This design was run with a modified .lib file in place of the original IHP SG13G2 PDK's. Gate delays, capacitances and power were changed (see the excerpt below), so these are not the results of the original IHP SG13G2. The PDK's .lef, .gds and wire RC files are unchanged.

==> config.mk <==
export PLATFORM = ihp-sg13g2
export DESIGN_NAME = ahb_master_engine
export DESIGN_NICKNAME = d
export VERILOG_FILES = /design/src/rtl/ahb_master_engine.sv
export SDC_FILE = /design/constraint.sdc
export NUM_CORES = 1
export LEC_CHECK = 0
export ABC_AREA = 1
export BUFFER_PORTS_ARGS = -buffer_cell sg13g2_buf_2
export CELL_PAD_IN_SITES_DETAIL_PLACEMENT = 2
export CELL_PAD_IN_SITES_GLOBAL_PLACEMENT = 2
export CORE_MARGIN = 35
export CORE_UTILIZATION = 37
export CTS_BUF_LIST = sg13g2_buf_8
export CTS_CLUSTER_DIAMETER = 150
export DETAILED_ROUTE_END_ITERATION = 7
export LIB_FILES = /design/modified/sg13g2_stdcell_typ_1p20V_25C.lib
export PLACE_DENSITY_LB_ADDON = 0.15
export SYNTH_ARGS = -nofsm -noshare
export SYNTH_HDL_FRONTEND = slang
export SYNTH_SLANG_ARGS = --single-unit
==> constraint.sdc <==
create_clock -name HCLK -period 3.6 [get_ports HCLK]
set_input_delay 0.54 -clock HCLK [delete_from_list [all_inputs] [get_ports HCLK]]
set_output_delay 0.54 -clock HCLK [all_outputs]
set_load 0.01 [all_outputs]
==> src/rtl/ahb_master_engine.sv <==
// AHB-Lite initiator: turns a valid/ready command stream into pipelined single-beat
// NONSEQ transfers, returning one in-order response per command, with a wait-state watchdog.
module ahb_master_engine #(
  parameter int ADDR_W   = 32,
  parameter int DATA_W   = 32,
  parameter int MAX_WAIT = 15
) (
  input  logic              HCLK,
  input  logic              reset,
  input  logic              cmd_valid,
  output logic              cmd_ready,
  input  logic              cmd_write,
  input  logic [ADDR_W-1:0] cmd_addr,
  input  logic [DATA_W-1:0] cmd_wdata,
  output logic              rsp_valid,
  output logic              rsp_write,
  output logic [DATA_W-1:0] rsp_rdata,
  output logic              rsp_err,
  output logic [ADDR_W-1:0] HADDR,
  output logic              HWRITE,
  output logic [1:0]        HTRANS,
  output logic [DATA_W-1:0] HWDATA,
  input  logic [DATA_W-1:0] HRDATA,
  input  logic              HREADY,
  output logic              busy
);

  localparam int CW = $clog2(MAX_WAIT);

  logic              a_vld_reg, a_vld_next;
  logic              a_write_reg, a_write_next;
  logic [ADDR_W-1:0] a_addr_reg, a_addr_next;
  logic [DATA_W-1:0] a_wdata_reg, a_wdata_next;
  logic              d_vld_reg, d_vld_next;
  logic              d_write_reg, d_write_next;
  logic [DATA_W-1:0] d_wdata_reg, d_wdata_next;
  logic              abt_reg, abt_next;
  logic [CW-1:0]     wait_cnt_reg, wait_cnt_next;
  logic              rsp_valid_reg, rsp_valid_next;
  logic              rsp_write_reg, rsp_write_next;
  logic [DATA_W-1:0] rsp_rdata_reg, rsp_rdata_next;
  logic              rsp_err_reg, rsp_err_next;

  logic timeout_now;
  logic accept;
  logic advance;
  logic complete;

  assign timeout_now = d_vld_reg && !HREADY && (wait_cnt_reg == CW'(MAX_WAIT - 1));
  assign cmd_ready   = !reset && !abt_reg && !timeout_now && (!a_vld_reg || HREADY);
  assign accept      = cmd_valid && cmd_ready;
  assign advance     = a_vld_reg && HREADY;
  assign complete    = d_vld_reg && HREADY;

  always_comb begin
    a_vld_next     = a_vld_reg;
    a_write_next   = a_write_reg;
    a_addr_next    = a_addr_reg;
    a_wdata_next   = a_wdata_reg;
    d_vld_next     = d_vld_reg;
    d_write_next   = d_write_reg;
    d_wdata_next   = d_wdata_reg;
    abt_next       = 1'b0;
    wait_cnt_next  = wait_cnt_reg;
    rsp_valid_next = 1'b0;
    rsp_write_next = rsp_write_reg;
    rsp_rdata_next = rsp_rdata_reg;
    rsp_err_next   = 1'b0;

    if (timeout_now) begin
      // Hung data phase: retire D with an error and park any address-phase command in ABORT
      d_vld_next     = 1'b0;
      wait_cnt_next  = '0;
      rsp_valid_next = 1'b1;
      rsp_write_next = d_write_reg;
      rsp_rdata_next = '0;
      rsp_err_next   = 1'b1;
      if (a_vld_reg) begin
        a_vld_next = 1'b0;
        abt_next   = 1'b1;
      end
    end else if (abt_reg) begin
      // a_write_reg still holds the aborted command since no accept can occur meanwhile
      rsp_valid_next = 1'b1;
      rsp_write_next = a_write_reg;
      rsp_rdata_next = '0;
      rsp_err_next   = 1'b1;
    end else begin
      if (complete) begin
        rsp_valid_next = 1'b1;
        rsp_write_next = d_write_reg;
        rsp_rdata_next = d_write_reg ? '0 : HRDATA;
        wait_cnt_next  = '0;
        d_vld_next     = 1'b0;
      end else if (d_vld_reg) begin
        wait_cnt_next = wait_cnt_reg + CW'(1);
      end else begin
        wait_cnt_next = '0;
      end

      if (advance) begin
        d_vld_next   = 1'b1;
        d_write_next = a_write_reg;
        d_wdata_next = a_wdata_reg;
        a_vld_next   = 1'b0;
      end

      if (accept) begin
        a_vld_next   = 1'b1;
        a_write_next = cmd_write;
        a_addr_next  = cmd_addr;
        a_wdata_next = cmd_wdata;
      end
    end
  end

  always_ff @(posedge HCLK) begin
    if (reset) begin
      a_vld_reg     <= 1'b0;
      a_write_reg   <= 1'b0;
      a_addr_reg    <= '0;
      a_wdata_reg   <= '0;
      d_vld_reg     <= 1'b0;
      d_write_reg   <= 1'b0;
      d_wdata_reg   <= '0;
      abt_reg       <= 1'b0;
      wait_cnt_reg  <= '0;
      rsp_valid_reg <= 1'b0;
      rsp_write_reg <= 1'b0;
      rsp_rdata_reg <= '0;
      rsp_err_reg   <= 1'b0;
    end else begin
      a_vld_reg     <= a_vld_next;
      a_write_reg   <= a_write_next;
      a_addr_reg    <= a_addr_next;
      a_wdata_reg   <= a_wdata_next;
      d_vld_reg     <= d_vld_next;
      d_write_reg   <= d_write_next;
      d_wdata_reg   <= d_wdata_next;
      abt_reg       <= abt_next;
      wait_cnt_reg  <= wait_cnt_next;
      rsp_valid_reg <= rsp_valid_next;
      rsp_write_reg <= rsp_write_next;
      rsp_rdata_reg <= rsp_rdata_next;
      rsp_err_reg   <= rsp_err_next;
    end
  end

  // Slot A address/direction registers only load on accept, so they hold through waits and idle
  assign HTRANS    = a_vld_reg ? 2'b10 : 2'b00;
  assign HADDR     = a_addr_reg;
  assign HWRITE    = a_write_reg;
  assign HWDATA    = d_wdata_reg;
  assign rsp_valid = rsp_valid_reg;
  assign rsp_write = rsp_write_reg;
  assign rsp_rdata = rsp_rdata_reg;
  assign rsp_err   = rsp_err_reg;
  assign busy      = a_vld_reg || d_vld_reg || abt_reg;

endmodule

==> ihp-sg13g2_excerpts/config.mk <==
# Excerpt of ihp-sg13g2/config.mk
# The design's config.mk overrides what is set with ?=.
export DONT_USE_CELLS += \
sg13g2_lgcp_1 \
sg13g2_sighold \
sg13g2_slgcp_1 \
sg13g2_dfrbp_2
export IO_PLACER_V ?= Metal2
export IO_PLACER_H ?= Metal3
export CORE_MARGIN ?= 17.5
export PLACE_DENSITY ?= 0.65
export MIN_ROUTING_LAYER    ?= Metal2
export MAX_ROUTING_LAYER    ?= Metal5
==> ihp-sg13g2_excerpts/tech.lef <==
# Excerpt of ihp-sg13g2/lef/sg13g2_tech.lef
LAYER Metal2
  TYPE ROUTING ;
  DIRECTION VERTICAL ;
  PITCH 0.48 ;
  WIDTH 0.20 ;
END Metal2
LAYER Metal3
  TYPE ROUTING ;
  DIRECTION HORIZONTAL ;
  PITCH 0.42 ;
  WIDTH 0.20 ;
END Metal3
LAYER Metal4
  TYPE ROUTING ;
  DIRECTION VERTICAL ;
  PITCH 0.48 ;
  WIDTH 0.20 ;
END Metal4
LAYER Metal5
  TYPE ROUTING ;
  DIRECTION HORIZONTAL ;
  PITCH 0.42 ;
  WIDTH 0.20 ;
END Metal5
# Excerpt of ihp-sg13g2/lef/sg13g2_stdcell.lef
SITE CoreSite
  CLASS CORE ;
  SIZE 0.48 BY 3.78 ;
END CoreSite
==> ihp-sg13g2_excerpts/setRC.tcl <==
# Excerpt of ihp-sg13g2/setRC.tcl
# kohm/um and pF/um, for estimates until the routed wires are extracted.
set_layer_rc -layer Metal2 -resistance 2.53519E-03 -capacitance 1.69121E-04
set_layer_rc -layer Metal3 -resistance 1.54329E-03 -capacitance 1.82832E-04
set_layer_rc -layer Metal4 -resistance 6.31424E-04 -capacitance 1.66454E-04
set_layer_rc -layer Metal5 -resistance 6.84051E-04 -capacitance 8.57431E-05
set_wire_rc -signal -resistance 2.07259E-03 -capacitance 1.73072E-04
set_wire_rc -clock -resistance 2.48603E-03 -capacitance 1.44812E-04
==> ihp-sg13g2_excerpts/modified/cells.lib <==
/* Modified .lib (not the original IHP SG13G2 values) */
/* An excerpt, not the whole library; the values are the modified ones that the flow read. It holds,
   for a selection of cell families, the type with the most instances after synthesis of the first
   run. Some cells of the worst setup path after layout of the first run are included. Some of that
   path's arcs have their delay table, with only the index points near the path's slews and loads.
   Further tables are examples, with their first few index points only. Other cells, attributes and
   tables are omitted. */
/* /design/modified/sg13g2_stdcell_typ_1p20V_25C.lib (modified) */
library (sg13g2_stdcell_typ_1p20V_25C) {
  delay_model : table_lookup;
  capacitive_load_unit (1,pf);
  leakage_power_unit : "1pW";
  time_unit : "1ns";
  voltage_unit : "1V";
  input_threshold_pct_fall : 50;
  input_threshold_pct_rise : 50;
  nom_voltage : 1.2;
  output_threshold_pct_fall : 50;
  output_threshold_pct_rise : 50;
  slew_lower_threshold_pct_fall : 20;
  slew_lower_threshold_pct_rise : 20;
  slew_upper_threshold_pct_fall : 80;
  slew_upper_threshold_pct_rise : 80;
  power_lut_template (POWER_7x7ds1) {
    variable_1 : input_transition_time;
    variable_2 : total_output_net_capacitance;
  }
  lu_table_template (TIMING_DELAY_7x7ds1) {
    variable_1 : input_net_transition;
    variable_2 : total_output_net_capacitance;
  }
  power_lut_template (passive_POWER_7x1ds1) {
    variable_1 : input_transition_time;
  }
  cell (sg13g2_a21oi_1) {
    area : 9.072;
    cell_leakage_power : 89.2921;
    pin (Y) {
      direction : "output";
      function : "!((A1*A2)+B1)";
      internal_power () {
        related_pin : "B1";
        rise_power (POWER_7x7ds1) {
          index_1 ("0.0186, 0.0966");
          index_2 ("0.001, 0.0234, 0.039");
          values ( \
            "0.00328512, 0.00394057, 0.00388011", \
            "0.00319805, 0.00357601, 0.00364637" \
          );
        }
      }
    }
    pin (A1) {
      direction : "input";
      capacitance : 0.00409893;
    }
    pin (A2) {
      direction : "input";
      capacitance : 0.00414731;
    }
    pin (B1) {
      direction : "input";
      capacitance : 0.00391447;
    }
  }
  cell (sg13g2_a21oi_2) {
    area : 14.5152;
    pin (Y) {
      direction : "output";
      function : "!((A1*A2)+B1)";
      timing () {
        related_pin : "A1";
        timing_sense : negative_unate;
        timing_type : combinational;
        cell_rise (TIMING_DELAY_7x7ds1) {
          index_1 ("0.0186, 0.0966");
          index_2 ("0.001, 0.0468");
          values ( \
            "0.043543, 0.18209", \
            "0.0686439, 0.215111" \
          );
        }
      }
    }
    pin (A1) {
      direction : "input";
      capacitance : 0.00790573;
    }
    pin (A2) {
      direction : "input";
      capacitance : 0.00826918;
    }
    pin (B1) {
      direction : "input";
      capacitance : 0.00767055;
    }
  }
  cell (sg13g2_and3_1) {
    area : 12.7008;
    cell_leakage_power : 175.994;
    pin (X) {
      direction : "output";
      function : "(A*B*C)";
      timing () {
        related_pin : "A";
        timing_sense : positive_unate;
        timing_type : combinational;
        cell_rise (TIMING_DELAY_7x7ds1) {
          index_1 ("0.0186, 0.0966");
          index_2 ("0.001, 0.0234");
          values ( \
            "0.101587, 0.187024", \
            "0.137521, 0.223534" \
          );
        }
      }
    }
    pin (A) {
      direction : "input";
      capacitance : 0.00248501;
    }
    pin (B) {
      direction : "input";
      capacitance : 0.00246412;
    }
    pin (C) {
      direction : "input";
      capacitance : 0.00247203;
    }
  }
  cell (sg13g2_buf_1) {
    area : 7.2576;
    cell_leakage_power : 76.1187;
    pin (X) {
      direction : "output";
      function : "A";
    }
    pin (A) {
      direction : "input";
      capacitance : 0.00344035;
    }
  }
  cell (sg13g2_buf_2) {
    area : 9.072;
    pin (X) {
      direction : "output";
      function : "A";
      timing () {
        related_pin : "A";
        timing_sense : positive_unate;
        timing_type : combinational;
        cell_rise (TIMING_DELAY_7x7ds1) {
          index_1 ("0.0966, 0.174, 0.3294");
          index_2 ("0.001, 0.0468, 0.078, 0.1296");
          values ( \
            "0.104729, 0.18449, 0.233453, 0.313982", \
            "0.131861, 0.21328, 0.262319, 0.342947", \
            "0.171127, 0.257283, 0.305523, 0.385682" \
          );
        }
      }
    }
    pin (A) {
      direction : "input";
      capacitance : 0.00398128;
    }
  }
  cell (sg13g2_dfrbpq_1) {
    area : 48.9888;
    cell_leakage_power : 357.361;
    pin (Q) {
      direction : "output";
      function : "IQ";
      timing () {
        related_pin : "CLK";
        timing_sense : non_unate;
        timing_type : rising_edge;
        cell_fall (TIMING_DELAY_7x7ds1) {
          index_1 ("0.0186, 0.0966, 0.174");
          index_2 ("0.001, 0.0234");
          values ( \
            "0.168171, 0.227939", \
            "0.209164, 0.26907", \
            "0.236723, 0.296597" \
          );
        }
      }
    }
    pin (CLK) {
      direction : "input";
      capacitance : 0.00337901;
      internal_power () {
        rise_power (passive_POWER_7x1ds1) {
          index_1 ("0.0186, 0.0966");
          values ( \
            "0.0110468, 0.0106605" \
          );
        }
      }
    }
    pin (D) {
      direction : "input";
      capacitance : 0.00173194;
    }
    pin (RESET_B) {
      direction : "input";
      capacitance : 0.00620573;
    }
    ff (IQ,IQN) {
      clear : "RESET_B'";
      clocked_on : "CLK";
      next_state : "D";
    }
  }
  cell (sg13g2_inv_1) {
    area : 5.4432;
    cell_leakage_power : 68.6735;
    pin (Y) {
      direction : "output";
      function : "!(A)";
    }
    pin (A) {
      direction : "input";
      capacitance : 0.00318287;
    }
  }
  cell (sg13g2_inv_4) {
    area : 10.8864;
    pin (Y) {
      direction : "output";
      function : "!(A)";
      timing () {
        related_pin : "A";
        timing_sense : negative_unate;
        timing_type : combinational;
        cell_rise (TIMING_DELAY_7x7ds1) {
          index_1 ("0.0186, 0.0966");
          index_2 ("0.001, 0.0936");
          values ( \
            "0.0275715, 0.139276", \
            "0.0512589, 0.20926" \
          );
        }
      }
    }
    pin (A) {
      direction : "input";
      capacitance : 0.0124554;
    }
  }
  cell (sg13g2_nand2_1) {
    area : 7.2576;
    cell_leakage_power : 54.4346;
    pin (Y) {
      direction : "output";
      function : "!(A*B)";
      internal_power () {
        related_pin : "B";
        rise_power (POWER_7x7ds1) {
          index_1 ("0.0186, 0.0966");
          index_2 ("0.001, 0.0234, 0.039");
          values ( \
            "0.00232096, 0.00249651, 0.00246714", \
            "0.00213945, 0.00233454, 0.00234072" \
          );
        }
      }
    }
    pin (A) {
      direction : "input";
      capacitance : 0.00438661;
    }
    pin (B) {
      direction : "input";
      capacitance : 0.00452674;
    }
  }
  cell (sg13g2_nand2_2) {
    area : 10.8864;
    pin (Y) {
      direction : "output";
      function : "!(A*B)";
      timing () {
        related_pin : "A";
        timing_sense : negative_unate;
        timing_type : combinational;
        cell_fall (TIMING_DELAY_7x7ds1) {
          index_1 ("0.0186, 0.0966, 0.174");
          index_2 ("0.001, 0.0468");
          values ( \
            "0.0308125, 0.142621", \
            "0.0540173, 0.188572", \
            "0.0671099, 0.228486" \
          );
        }
      }
    }
    pin (A) {
      direction : "input";
      capacitance : 0.00849926;
    }
    pin (B) {
      direction : "input";
      capacitance : 0.00868396;
    }
  }
  cell (sg13g2_nor2_1) {
    area : 7.2576;
    cell_leakage_power : 54.7295;
    pin (Y) {
      direction : "output";
      function : "!(A+B)";
    }
    pin (A) {
      direction : "input";
      capacitance : 0.00367922;
    }
    pin (B) {
      direction : "input";
      capacitance : 0.00353206;
    }
  }
  cell (sg13g2_nor2b_2) {
    area : 12.7008;
    pin (Y) {
      direction : "output";
      function : "!(A+!B_N)";
      timing () {
        related_pin : "A";
        timing_sense : negative_unate;
        timing_type : combinational;
        cell_rise (TIMING_DELAY_7x7ds1) {
          index_1 ("0.0186, 0.0966, 0.174");
          index_2 ("0.0468, 0.078");
          values ( \
            "0.198632, 0.305939", \
            "0.240669, 0.348143", \
            "0.280628, 0.389635" \
          );
        }
      }
    }
    pin (A) {
      direction : "input";
      capacitance : 0.0068627;
    }
    pin (B_N) {
      direction : "input";
      capacitance : 0.00324337;
    }
  }
  cell (sg13g2_nor3_2) {
    area : 16.3296;
    pin (Y) {
      direction : "output";
      function : "!(A+B+C)";
      timing () {
        related_pin : "C";
        timing_sense : negative_unate;
        timing_type : combinational;
        cell_fall (TIMING_DELAY_7x7ds1) {
          index_1 ("0.0186, 0.0966");
          index_2 ("0.001, 0.0468");
          values ( \
            "0.0260798, 0.0892962", \
            "0.0516347, 0.144539" \
          );
        }
      }
    }
    pin (A) {
      direction : "input";
      capacitance : 0.00696922;
    }
    pin (B) {
      direction : "input";
      capacitance : 0.00695968;
    }
    pin (C) {
      direction : "input";
      capacitance : 0.00674194;
    }
  }
  cell (sg13g2_o21ai_1) {
    area : 9.072;
    cell_leakage_power : 84.8488;
    pin (Y) {
      direction : "output";
      function : "!((A1+A2)*B1)";
      timing () {
        related_pin : "A1";
        timing_sense : negative_unate;
        timing_type : combinational;
        cell_rise (TIMING_DELAY_7x7ds1) {
          index_1 ("0.0186, 0.0966, 0.174");
          index_2 ("0.001, 0.0234");
          values ( \
            "0.0915729, 0.306369", \
            "0.130627, 0.350764", \
            "0.156021, 0.388758" \
          );
        }
      }
    }
    pin (A1) {
      direction : "input";
      capacitance : 0.0043493;
    }
    pin (A2) {
      direction : "input";
      capacitance : 0.00430937;
    }
    pin (B1) {
      direction : "input";
      capacitance : 0.00414042;
    }
  }
  cell (sg13g2_tiehi) {
    area : 7.2576;
    cell_leakage_power : 69.6793;
    pin (L_HI) {
      direction : "output";
      function : "1";
    }
  }
}
Results with the modified .lib:
== Yosys cells after proc, flatten, opt, wreduce, memory -nomap -nowiden ==
Index checks and enable logic that the tools add are counted.
Widths: inputs -> output; s select.

* Output and inout port bits: 104
* Bits of input ports: 101
* Flip-flop bits (word level): 140
* Logic and storage cells: 60

* Mux-type cells: 17
* Reductions and logical operators: 26
* Add/sub/neg operators: 1
* Equality and inequality tests: 1
* Bitwise gates (word level): 2

{| class="wikitable"
|+ Operators by type and width
! kind !! count
|-
| $mux 32 || 1
|-
| $mux 1 || 13
|-
| $logic_and 1x1->1 || 8
|-
| $mux 4 || 2
|-
| $reduce_and 3->1 || 2
|-
| $logic_not 1->1 || 5
|-
| $add 4x1->4 const B || 1
|-
| $eq 4x4->1 const B || 1
|-
| $reduce_and 2->1 || 2
|-
| $reduce_bool 2->1 || 2
|-
| $reduce_or 2->1 || 2
|-
| $logic_or 1x1->1 || 3
|-
| $reduce_bool 3->1 || 1
|-
| $reduce_or 3->1 || 1
|-
| $mux 2 || 1
|-
| $not 1->1 || 2
|}

== Longest topological paths before layout ==
Gate-level depths: netlist of the first run.

* Depth after elaboration: 9
* Mapped depth: 10
* Depth with buffers taken out: 7

== Worst setup path before layout of the first run ==
OpenSTA, ideal clock, no wires.

* Path type: in2out
* Start point: input reset
* End point: output cmd_ready
* Arrival time: 1.256 ns
* Stages on the path: 6
* Data required time: 3.060 ns
* Path buffers: 3
* Path slack: 1.804 ns
* Cell sequence: buf_1 a21oi_2 nand2_2 nor2b_2 buf_2 buf_2

* Longest elaborated chain between the ends: 4

{| class="wikitable"
|+ Ends and longest elaborated chain
! what !! RTL line !! text
|-
| start: declaration || 9 || <nowiki>input logic reset,</nowiki>
|-
| $logic_not 1->1 || 50 || <nowiki>assign cmd_ready = !reset && !abt_reg && !timeout_now && (!a_vld_reg || HREADY);</nowiki>
|-
| $logic_and 1x1->1 (3 in a row) || 50 ||
|-
| end: declaration || 11 || <nowiki>output logic cmd_ready,</nowiki>
|}

Every way passes these cells.

== Final worst setup path of the first run ==
* Start point: register d_vld_reg
* End point: output cmd_ready

* Longest elaborated chain between the ends: 5

{| class="wikitable"
|+ Ends and longest elaborated chain
! what !! RTL line !! text
|-
| start: declaration || 34 || <nowiki>logic d_vld_reg, d_vld_next;</nowiki>
|-
| start signal: assignment || 137 || <nowiki>d_vld_reg <= d_vld_next;</nowiki>
|-
| $logic_and 1x1->1 (2 in a row) || 49 || <nowiki>assign timeout_now = d_vld_reg && !HREADY && (wait_cnt_reg == CW'(MAX_WAIT - 1));</nowiki>
|-
| $logic_not 1->1 || 50 ||
|-
| $logic_and 1x1->1 (2 in a row) || 50 ||
|}

Every way passes these cells.

== Cells and area after synthesis of the first run, for the excerpt's cell types ==
{| class="wikitable"
|+ Instances and area
! cell !! count !! total area (um^2)
|-
| nand2_1 || 173 || 1255.6
|-
| a21oi_1 || 141 || 1279.2
|-
| dfrbpq_1 || 140 || 6858.4
|-
| buf_1 || 32 || 232.2
|-
| buf_2 || 16 || 145.2
|-
| nor2_1 || 8 || 58.1
|-
| inv_1 || 8 || 43.5
|-
| inv_4 || 2 || 21.8
|-
| nor3_2 || 1 || 16.3
|-
| a21oi_2 || 1 || 14.5
|-
| and3_1 || 1 || 12.7
|-
| nor2b_2 || 1 || 12.7
|-
| nand2_2 || 1 || 10.9
|-
| o21ai_1 || 1 || 9.1
|-
| tiehi || 1 || 7.3
|-
| types not in the excerpt (8) || 117 || 1170.3
|-
| total || 644 || 11147.7
|}

== Slew, load and delay along the final worst setup path of the first run ==
Extracted parasitics: loads include the wires, and delays are computed at the effective capacitance, not at the whole load.

* Path type: reg2out
* Launch clock arrival: 0.3913 ns

{| class="wikitable"
|+ Arc by arc
! cell !! arc !! edge in and out !! input wire delay (ns) !! input slew (ns) !! fanout !! load (pF) !! arc delay (ns)
|-
| dfrbpq_1 || CLK->Q || rise->fall || 0.0000 || 0.0297 || 2 || 0.0202 || 0.2251
|-
| inv_4 || A->Y || fall->rise || 0.0002 || 0.0758 || 4 || 0.0228 || 0.0791
|-
| nor3_2 || C->Y || rise->fall || 0.0002 || 0.0642 || 3 || 0.0211 || 0.0762
|-
| a21oi_2 || A1->Y || fall->rise || 0.0002 || 0.0779 || 4 || 0.0264 || 0.1427
|-
| nand2_2 || A->Y || rise->fall || 0.0002 || 0.1417 || 2 || 0.0129 || 0.1006
|-
| nor2b_2 || A->Y || fall->rise || 0.0001 || 0.0750 || 8 || 0.0519 || 0.2459
|-
| buf_2 || A->X || rise->rise || 0.0002 || 0.2683 || 7 || 0.0551 || 0.2516
|-
| buf_2 || A->X || rise->rise || 0.0028 || 0.1348 || 1 || 0.0138 || 0.1405
|}

* Arrival time: 1.6570 ns
* Data required time: 3.0600 ns
* Path slack: 1.4030 ns

Results with the modified .lib:
==> results.toml, run 1 <==
[detailed_routing]
drc_errors = 0
dr.pass1.iters = 4
vias_per_cell = 5.30
vias = 5633
wire_per_inst_um = 31.7
ant_nets = 0
wl_um = 33700
drtIter0Drc = 217

[final_layout]
diodes = 0
utilization_pct = 51.5
area_growth_pct = 36.1
drive_above_1_share_pct = 24.6
nets = 1153
num-fill-cells = 1902

[synth]
yosysMostFrequentCell = "nand2_1"
ys_types = 23
yosys.area.top_type_share_pct = 61.5
synth_cells = 644
synth_compound_area_share_pct = 11.8
synthMuxAreaShare_pct = 0
yosys_register_bits = 140
yosysSeqAreaShare_pct = 61.5
synth_xor_area_share_pct = 0
ys.flop_type = "dfrbpq_1"
synthTopCellsByArea = "dfrbpq_1 62%, a21oi_1 11%, nand2_1 11%, nand3_1 8.1%, buf_1 2.1%"
syn_area_um2 = 11100
avgSynthCellArea_um2 = 17.3
synth_largest_area_cell = "dfrbpq_1"
yosys.area_share.simple_pct = 20.7
synth_comb_area_leader = "simple AND/OR/NAND/NOR gates"
synth_warnings = 1
synthTopCellsByCount = "173 x nand2_1, 141 x a21oi_1, 140 x dfrbpq_1, 99 x nand3_1, 32 x buf_1"

[worst_setup_path]
r2r_cells = 10
r2r_end = "HADDR[20]"
r2r-start = "d_vld_reg"
crit_arrival_ns = 1.66
crit_type = "flop to output pin"
start_kind = "flop"
cp_max_fo = 8
end_kind = "output pin"
worstPathRequired_ns = 3.06
timing.reg2reg.setup_slack_ns = 1.57

[sta]
fin_crit_ns = 2.20
relSlewSlack_pct = 83.3
fin_setup_tns_ns = 0
max_freq_mhz = 455
fin_crit_sh_pct = 61.0
finalHoldViolCount = 0
clock_skew_ns = 0.00819
finalMaxSlewViolations = 0
rsz0062_at_grt = "false"
drv_fanout = 1
tightestPinTransition_ns = 0.419
setup_violations = 0

[hold_path]
hold_start = "wait_cnt_reg[3]"
hold_class = "flop to flop"
holdPathStages = 1
min_to = "wait_cnt_reg[3]"

[floorplanning]
fp-row-count = 45
start_util_pct = 37.8
die_h_um = 244
die-area_um2 = 59300
fp.dieW_um = 244
ios = 205
nWellTaps = 0
core-area_um2 = 29500

[clock_tree]
cts_tree = "done"
htreeDepth = 5
path_clk_slew_ns = 0.03
ctsHoldBuffers = 0
cts_buffer_depth = 3
clock_latency_ns = 0.40
cts_resized = 0
cts_buffers = 49
cts_num_sinks = 140
post-cts-setup-buffers = 0
root_buffer = "buf_8"

[global_route]
grt_pass1_vias = 6378
grt_pass1_wl_um = 49100
track_usage_pct = 7.47
overflow = 0
antenna_found_initial = 0
grt_max_degree = 17

[status]
status = "complete, but fails checks"
failed_checks = "fanout limit"

[place]
io_buffers = 203
gp_congestion = 0.580
dp_hpwl_um = 27900

[power]
power_mw = 4.04
p_leak_nw = 1040
irDropWorstVdd_uv = 8270
power_density_nw_per_um2 = 266

[job]
drv_cap = 0
[kinds of logic (layout without fill, tap and decap cells)]
kind of cell / Yosys count / count (layout)
AO/OA/AOI/OAI: 144 / 144
buffers and inverters: 70 / 349
flip-flops: 140 / 140
other: 2 / 141
AND/OR/NAND/NOR: 288 / 288
[worst max-delay path by stage]
stage,start,to,depth (start not counted)
global route,d_vld_reg,cmd_ready,7
floorplan,reset,cmd_ready,6
CTS,wait_cnt_reg[0],cmd_ready,6
global placement,HREADY,rsp_rdata[10],8
finish,d_vld_reg,cmd_ready,7
detailed placement,HREADY,rsp_rdata[2],8
[routing by layer]
| metal | part of all wire (%) | GRT usage (%) | routed length [um] |
|---|---|---|---|
| Metal3 | 42 | 11.2 | 14000 |
| Metal4 | 2.0 | 0.205 | 679 |
| Metal2 | 56 | 19.4 | 19000 |
| Metal5 | 0 | 0 | 0 |
[cell type report]
cell class	instances	area, um2	share of cell area, %
timing repair buffer	276	2370	15.6
clock inverter	12	65.3	0.430
sequential	140	6860	45.2
inverter	12	79.8	0.526
clock buffer	49	1160	7.62
multi-input combinational	432	3620	23.8
tie	141	1020	6.74
[placed cells by master, fill, tap and decap left out, drive strengths merged]
cell,n
buf,325
nand2,174
a21oi,142
dfrbpq,140
tiehi,140
nand3,99
inv,24
nor2,8
nor3,4
nor2b,1
nand4,1
o21ai,1
and3,1
a21o,1
tielo,1
[power by group]
part	switching (mW)	internal [mW]
registers	0.0187	2.16
logic	0.136	0.0752
clock network	0.629	1.03
total	0.784	3.26
[worst max-delay path, cell delays in order (launching register included)]
cell,delay (ns)
dfrbpq_1,0.23
inv_4,0.08
nor3_2,0.08
a21oi_2,0.14
nand2_2,0.10
nor2b_2,0.25
buf_2,0.25
buf_2,0.14
[stage by stage]
step	cell area, um2	std cells	hold slack [ns]	worst slack [ns]
4_1_cts	15200	1062	0.319	1.35
6_report	15200	1062	0.315	1.40
2_1_floorplan	12200	783	0.291	1.80
3_5_place_dp	14000	1001	0.311	1.10
3_3_place_gp	14000	1001	0.305	1.22
5_1_grt	15200	1062	0.319	1.25
(Power assumes the default switching activity.)
==> run 2: changes to the inputs <==
--- a/config.mk
+++ b/config.mk
@@ -10,7 +10,7 @@
 export CELL_PAD_IN_SITES_DETAIL_PLACEMENT = 2
 export CELL_PAD_IN_SITES_GLOBAL_PLACEMENT = 2
 export CORE_MARGIN = 35
-export CORE_UTILIZATION = 37
+export CORE_UTILIZATION = 31
 export CTS_BUF_LIST = sg13g2_buf_8
 export CTS_CLUSTER_DIAMETER = 150
 export DETAILED_ROUTE_END_ITERATION = 7
==> constraint.sdc (replaced) <==
create_clock -name HCLK -period 1.9 [get_ports HCLK]
set_input_delay 0.285 -clock HCLK [delete_from_list [all_inputs] [get_ports HCLK]]
set_output_delay 0.285 -clock HCLK [all_outputs]
set_load 0.01 [all_outputs]
Results with the modified .lib:
==> run 2 against run 1 <==
  * The flow still finishes with violations (fanout limit)
  * Utilization down 7.6 points
  * Routed wire length down 3.3%
  * Design area increased by 1.2%
  * Non-clock buffer count is 15 higher
  * Combinational power grew 95%
  * Final cell count rose by 1.4%
  * Register-to-register slack got worse by 1.3 ns
  * Worst hold slack got worse by 0.22 ns
  * First-iteration DRC count decreased by 17%
  * Worst setup slack worse by 1.2 ns
  * Critical endpoint unchanged
  * Highest routed layer unchanged
==> results.toml, run 2 (synthesis results as in run 1) <==
[sta]
fin_setup_tns_ns = 0
tightestPinTransition_ns = 0.400
relSlewSlack_pct = 84.0
drv_fanout = 1
fin_crit_ns = 1.74
clock_skew_ns = 0.00492
setup_violations = 0
finalMaxSlewViolations = 0
max_freq_mhz = 574
fin_crit_sh_pct = 91.8
finalHoldViolCount = 0
rsz0062_at_grt = "false"

[worst_setup_path]
path_cells = "inv_4, nor3_2, a21oi_2, nand2_2, nor2b_2, buf_4, buf_2"
end_kind = "output pin"
crit_type = "flop to output pin"
r2r_cells = 8
crit_path_top_delay_cell = "dfrbpq_1"
cp_max_fo = 6
timing.reg2reg.setup_slack_ns = 0.23
r2r-start = "d_vld_reg"
worstPathRequired_ns = 1.62
crit_arrival_ns = 1.46
r2r_end = "a_wdata_reg[10]"
path_delay_family = "buffers and inverters"
crit_buf_inv = 3
start_kind = "flop"
slowest_delay_ns = 0.22

[clock_tree]
root_buffer = "buf_8"
path_clk_slew_ns = 0.03
cts_buffer_depth = 3
cts_buffers = 49
htreeDepth = 5
clock_latency_ns = 0.40
cts_num_sinks = 140
post-cts-setup-buffers = 0
cts_tree = "done"

[detailed_routing]
drc_errors = 0
ant_nets = 0
dr.pass1.iters = 4
drtIter0Drc = 181
vias = 5506
vias_per_cell = 5.11
wire_per_inst_um = 30.2
wl_um = 32500

[floorplanning]
fp.dieW_um = 260
nWellTaps = 0
start_util_pct = 31.8
core-area_um2 = 35000
ios = 205
die-area_um2 = 67400
fp-row-count = 49
die_h_um = 260

[power]
irDropWorstVdd_uv = 9440
power_density_nw_per_um2 = 502
p_leak_nw = 1430
power_mw = 7.71

[place]
dp_hpwl_um = 26400
gp_congestion = 0.562
io_buffers = 203

[hold_path]
hold_start = "cmd_wdata[30]"
holdPathStages = 3
min_to = "a_wdata_reg[30]"
hold_class = "input port to flop"

[global_route]
antenna_found_initial = 0
grt_pass1_wl_um = 48200
overflow = 0
grt_max_degree = 17
grt_pass1_vias = 6343
track_usage_pct = 6.33

[status]
failed_checks = "fanout limit"
status = "complete, but fails checks"

[final_layout]
area_growth_pct = 37.8
nets = 1168
drive_above_1_share_pct = 25.3
layout_common_cells = "211 x buf_2, 173 x nand2_1, 141 x a21oi_1"
diodes = 0
final_common_cell = "buf_2"

[job]
drv_cap = 0
## run 2: cell types whose count changed in the layout (fill, tap and decap cells not counted), sizes merged
cell,change
buf,+15
## run 2: repair_timing
action | in CTS | in global routing
endpoints found under the setup margin | 0 | 1
resized for setup | 0 | 1
hold endpoints to repair | 0 | 0
hold buffers | 0 | 0
## run 2: stage by stage
| step | worst slack (ns) | area, um2 | util, % | hold WS, ns | cells |
|---|---|---|---|---|---|
| after detailed placement | 0.123 | 14100 | 40.3 | 0.312 | 1016 |
| after CTS | 0.0704 | 15400 | 43.8 | 0.0673 | 1077 |
| after global placement | 0.180 | 14100 | 40.3 | 0.308 | 1016 |
| final | 0.157 | 15400 | 43.8 | 0.0960 | 1077 |
| after floorplan | 0.549 | 12200 | - | 0.291 | 783 |
| after global routing | 0.00551 | 15400 | 43.8 | 0.0613 | 1077 |
## run 2: worst max-delay path by stage
stage | from | end | slack (ns) | cells after the start
2_1_floorplan | reset | HADDR[10] | 0.55 | 9
3_3_place_gp | HREADY | a_wdata_reg[3] | 0.18 | 8
3_5_place_dp | HREADY | HWDATA[22] | 0.12 | 9
4_1_cts | d_vld_reg | cmd_ready | 0.07 | 7
5_1_grt | wait_cnt_reg[0] | cmd_ready | 0.006 | 6
6_report | d_vld_reg | cmd_ready | 0.16 | 7
## run 2: worst reg2reg max path, stage by stage (launching register included)
cell and delay (ns):
dfrbpq_1 0.23, inv_4 0.08, nor3_2 0.18, a21oi_2 0.16, nand4_1 0.14, buf_1 0.23, buf_1 0.28, nand2_1 0.12
a21oi_1 0.10
## run 2: area by class of cell
type                    instances  area, um2
flip-flops and latches        140       6860
clock buffers                  49       1160
repair buffers                291       2560
inverters                      12       79.8
multi-input cells             432       3620
fillers                      2364      19700
clock inverters                12       65.3
tie cells                     141       1020
## run 2: power by group
group	internal (mW)	switching (mW)
Combinational	0.155	0.259
Clock	1.95	1.23
Sequential	4.08	0.0346
## run 2: metal layers
layer	vias to the layer above	GRT usage, %	routed length [um]
Metal1	2994	-	-
Metal5	-	0	0
Metal4	0	0	35
Metal2	2499	15.2	17600
Metal3	13	10.5	14900
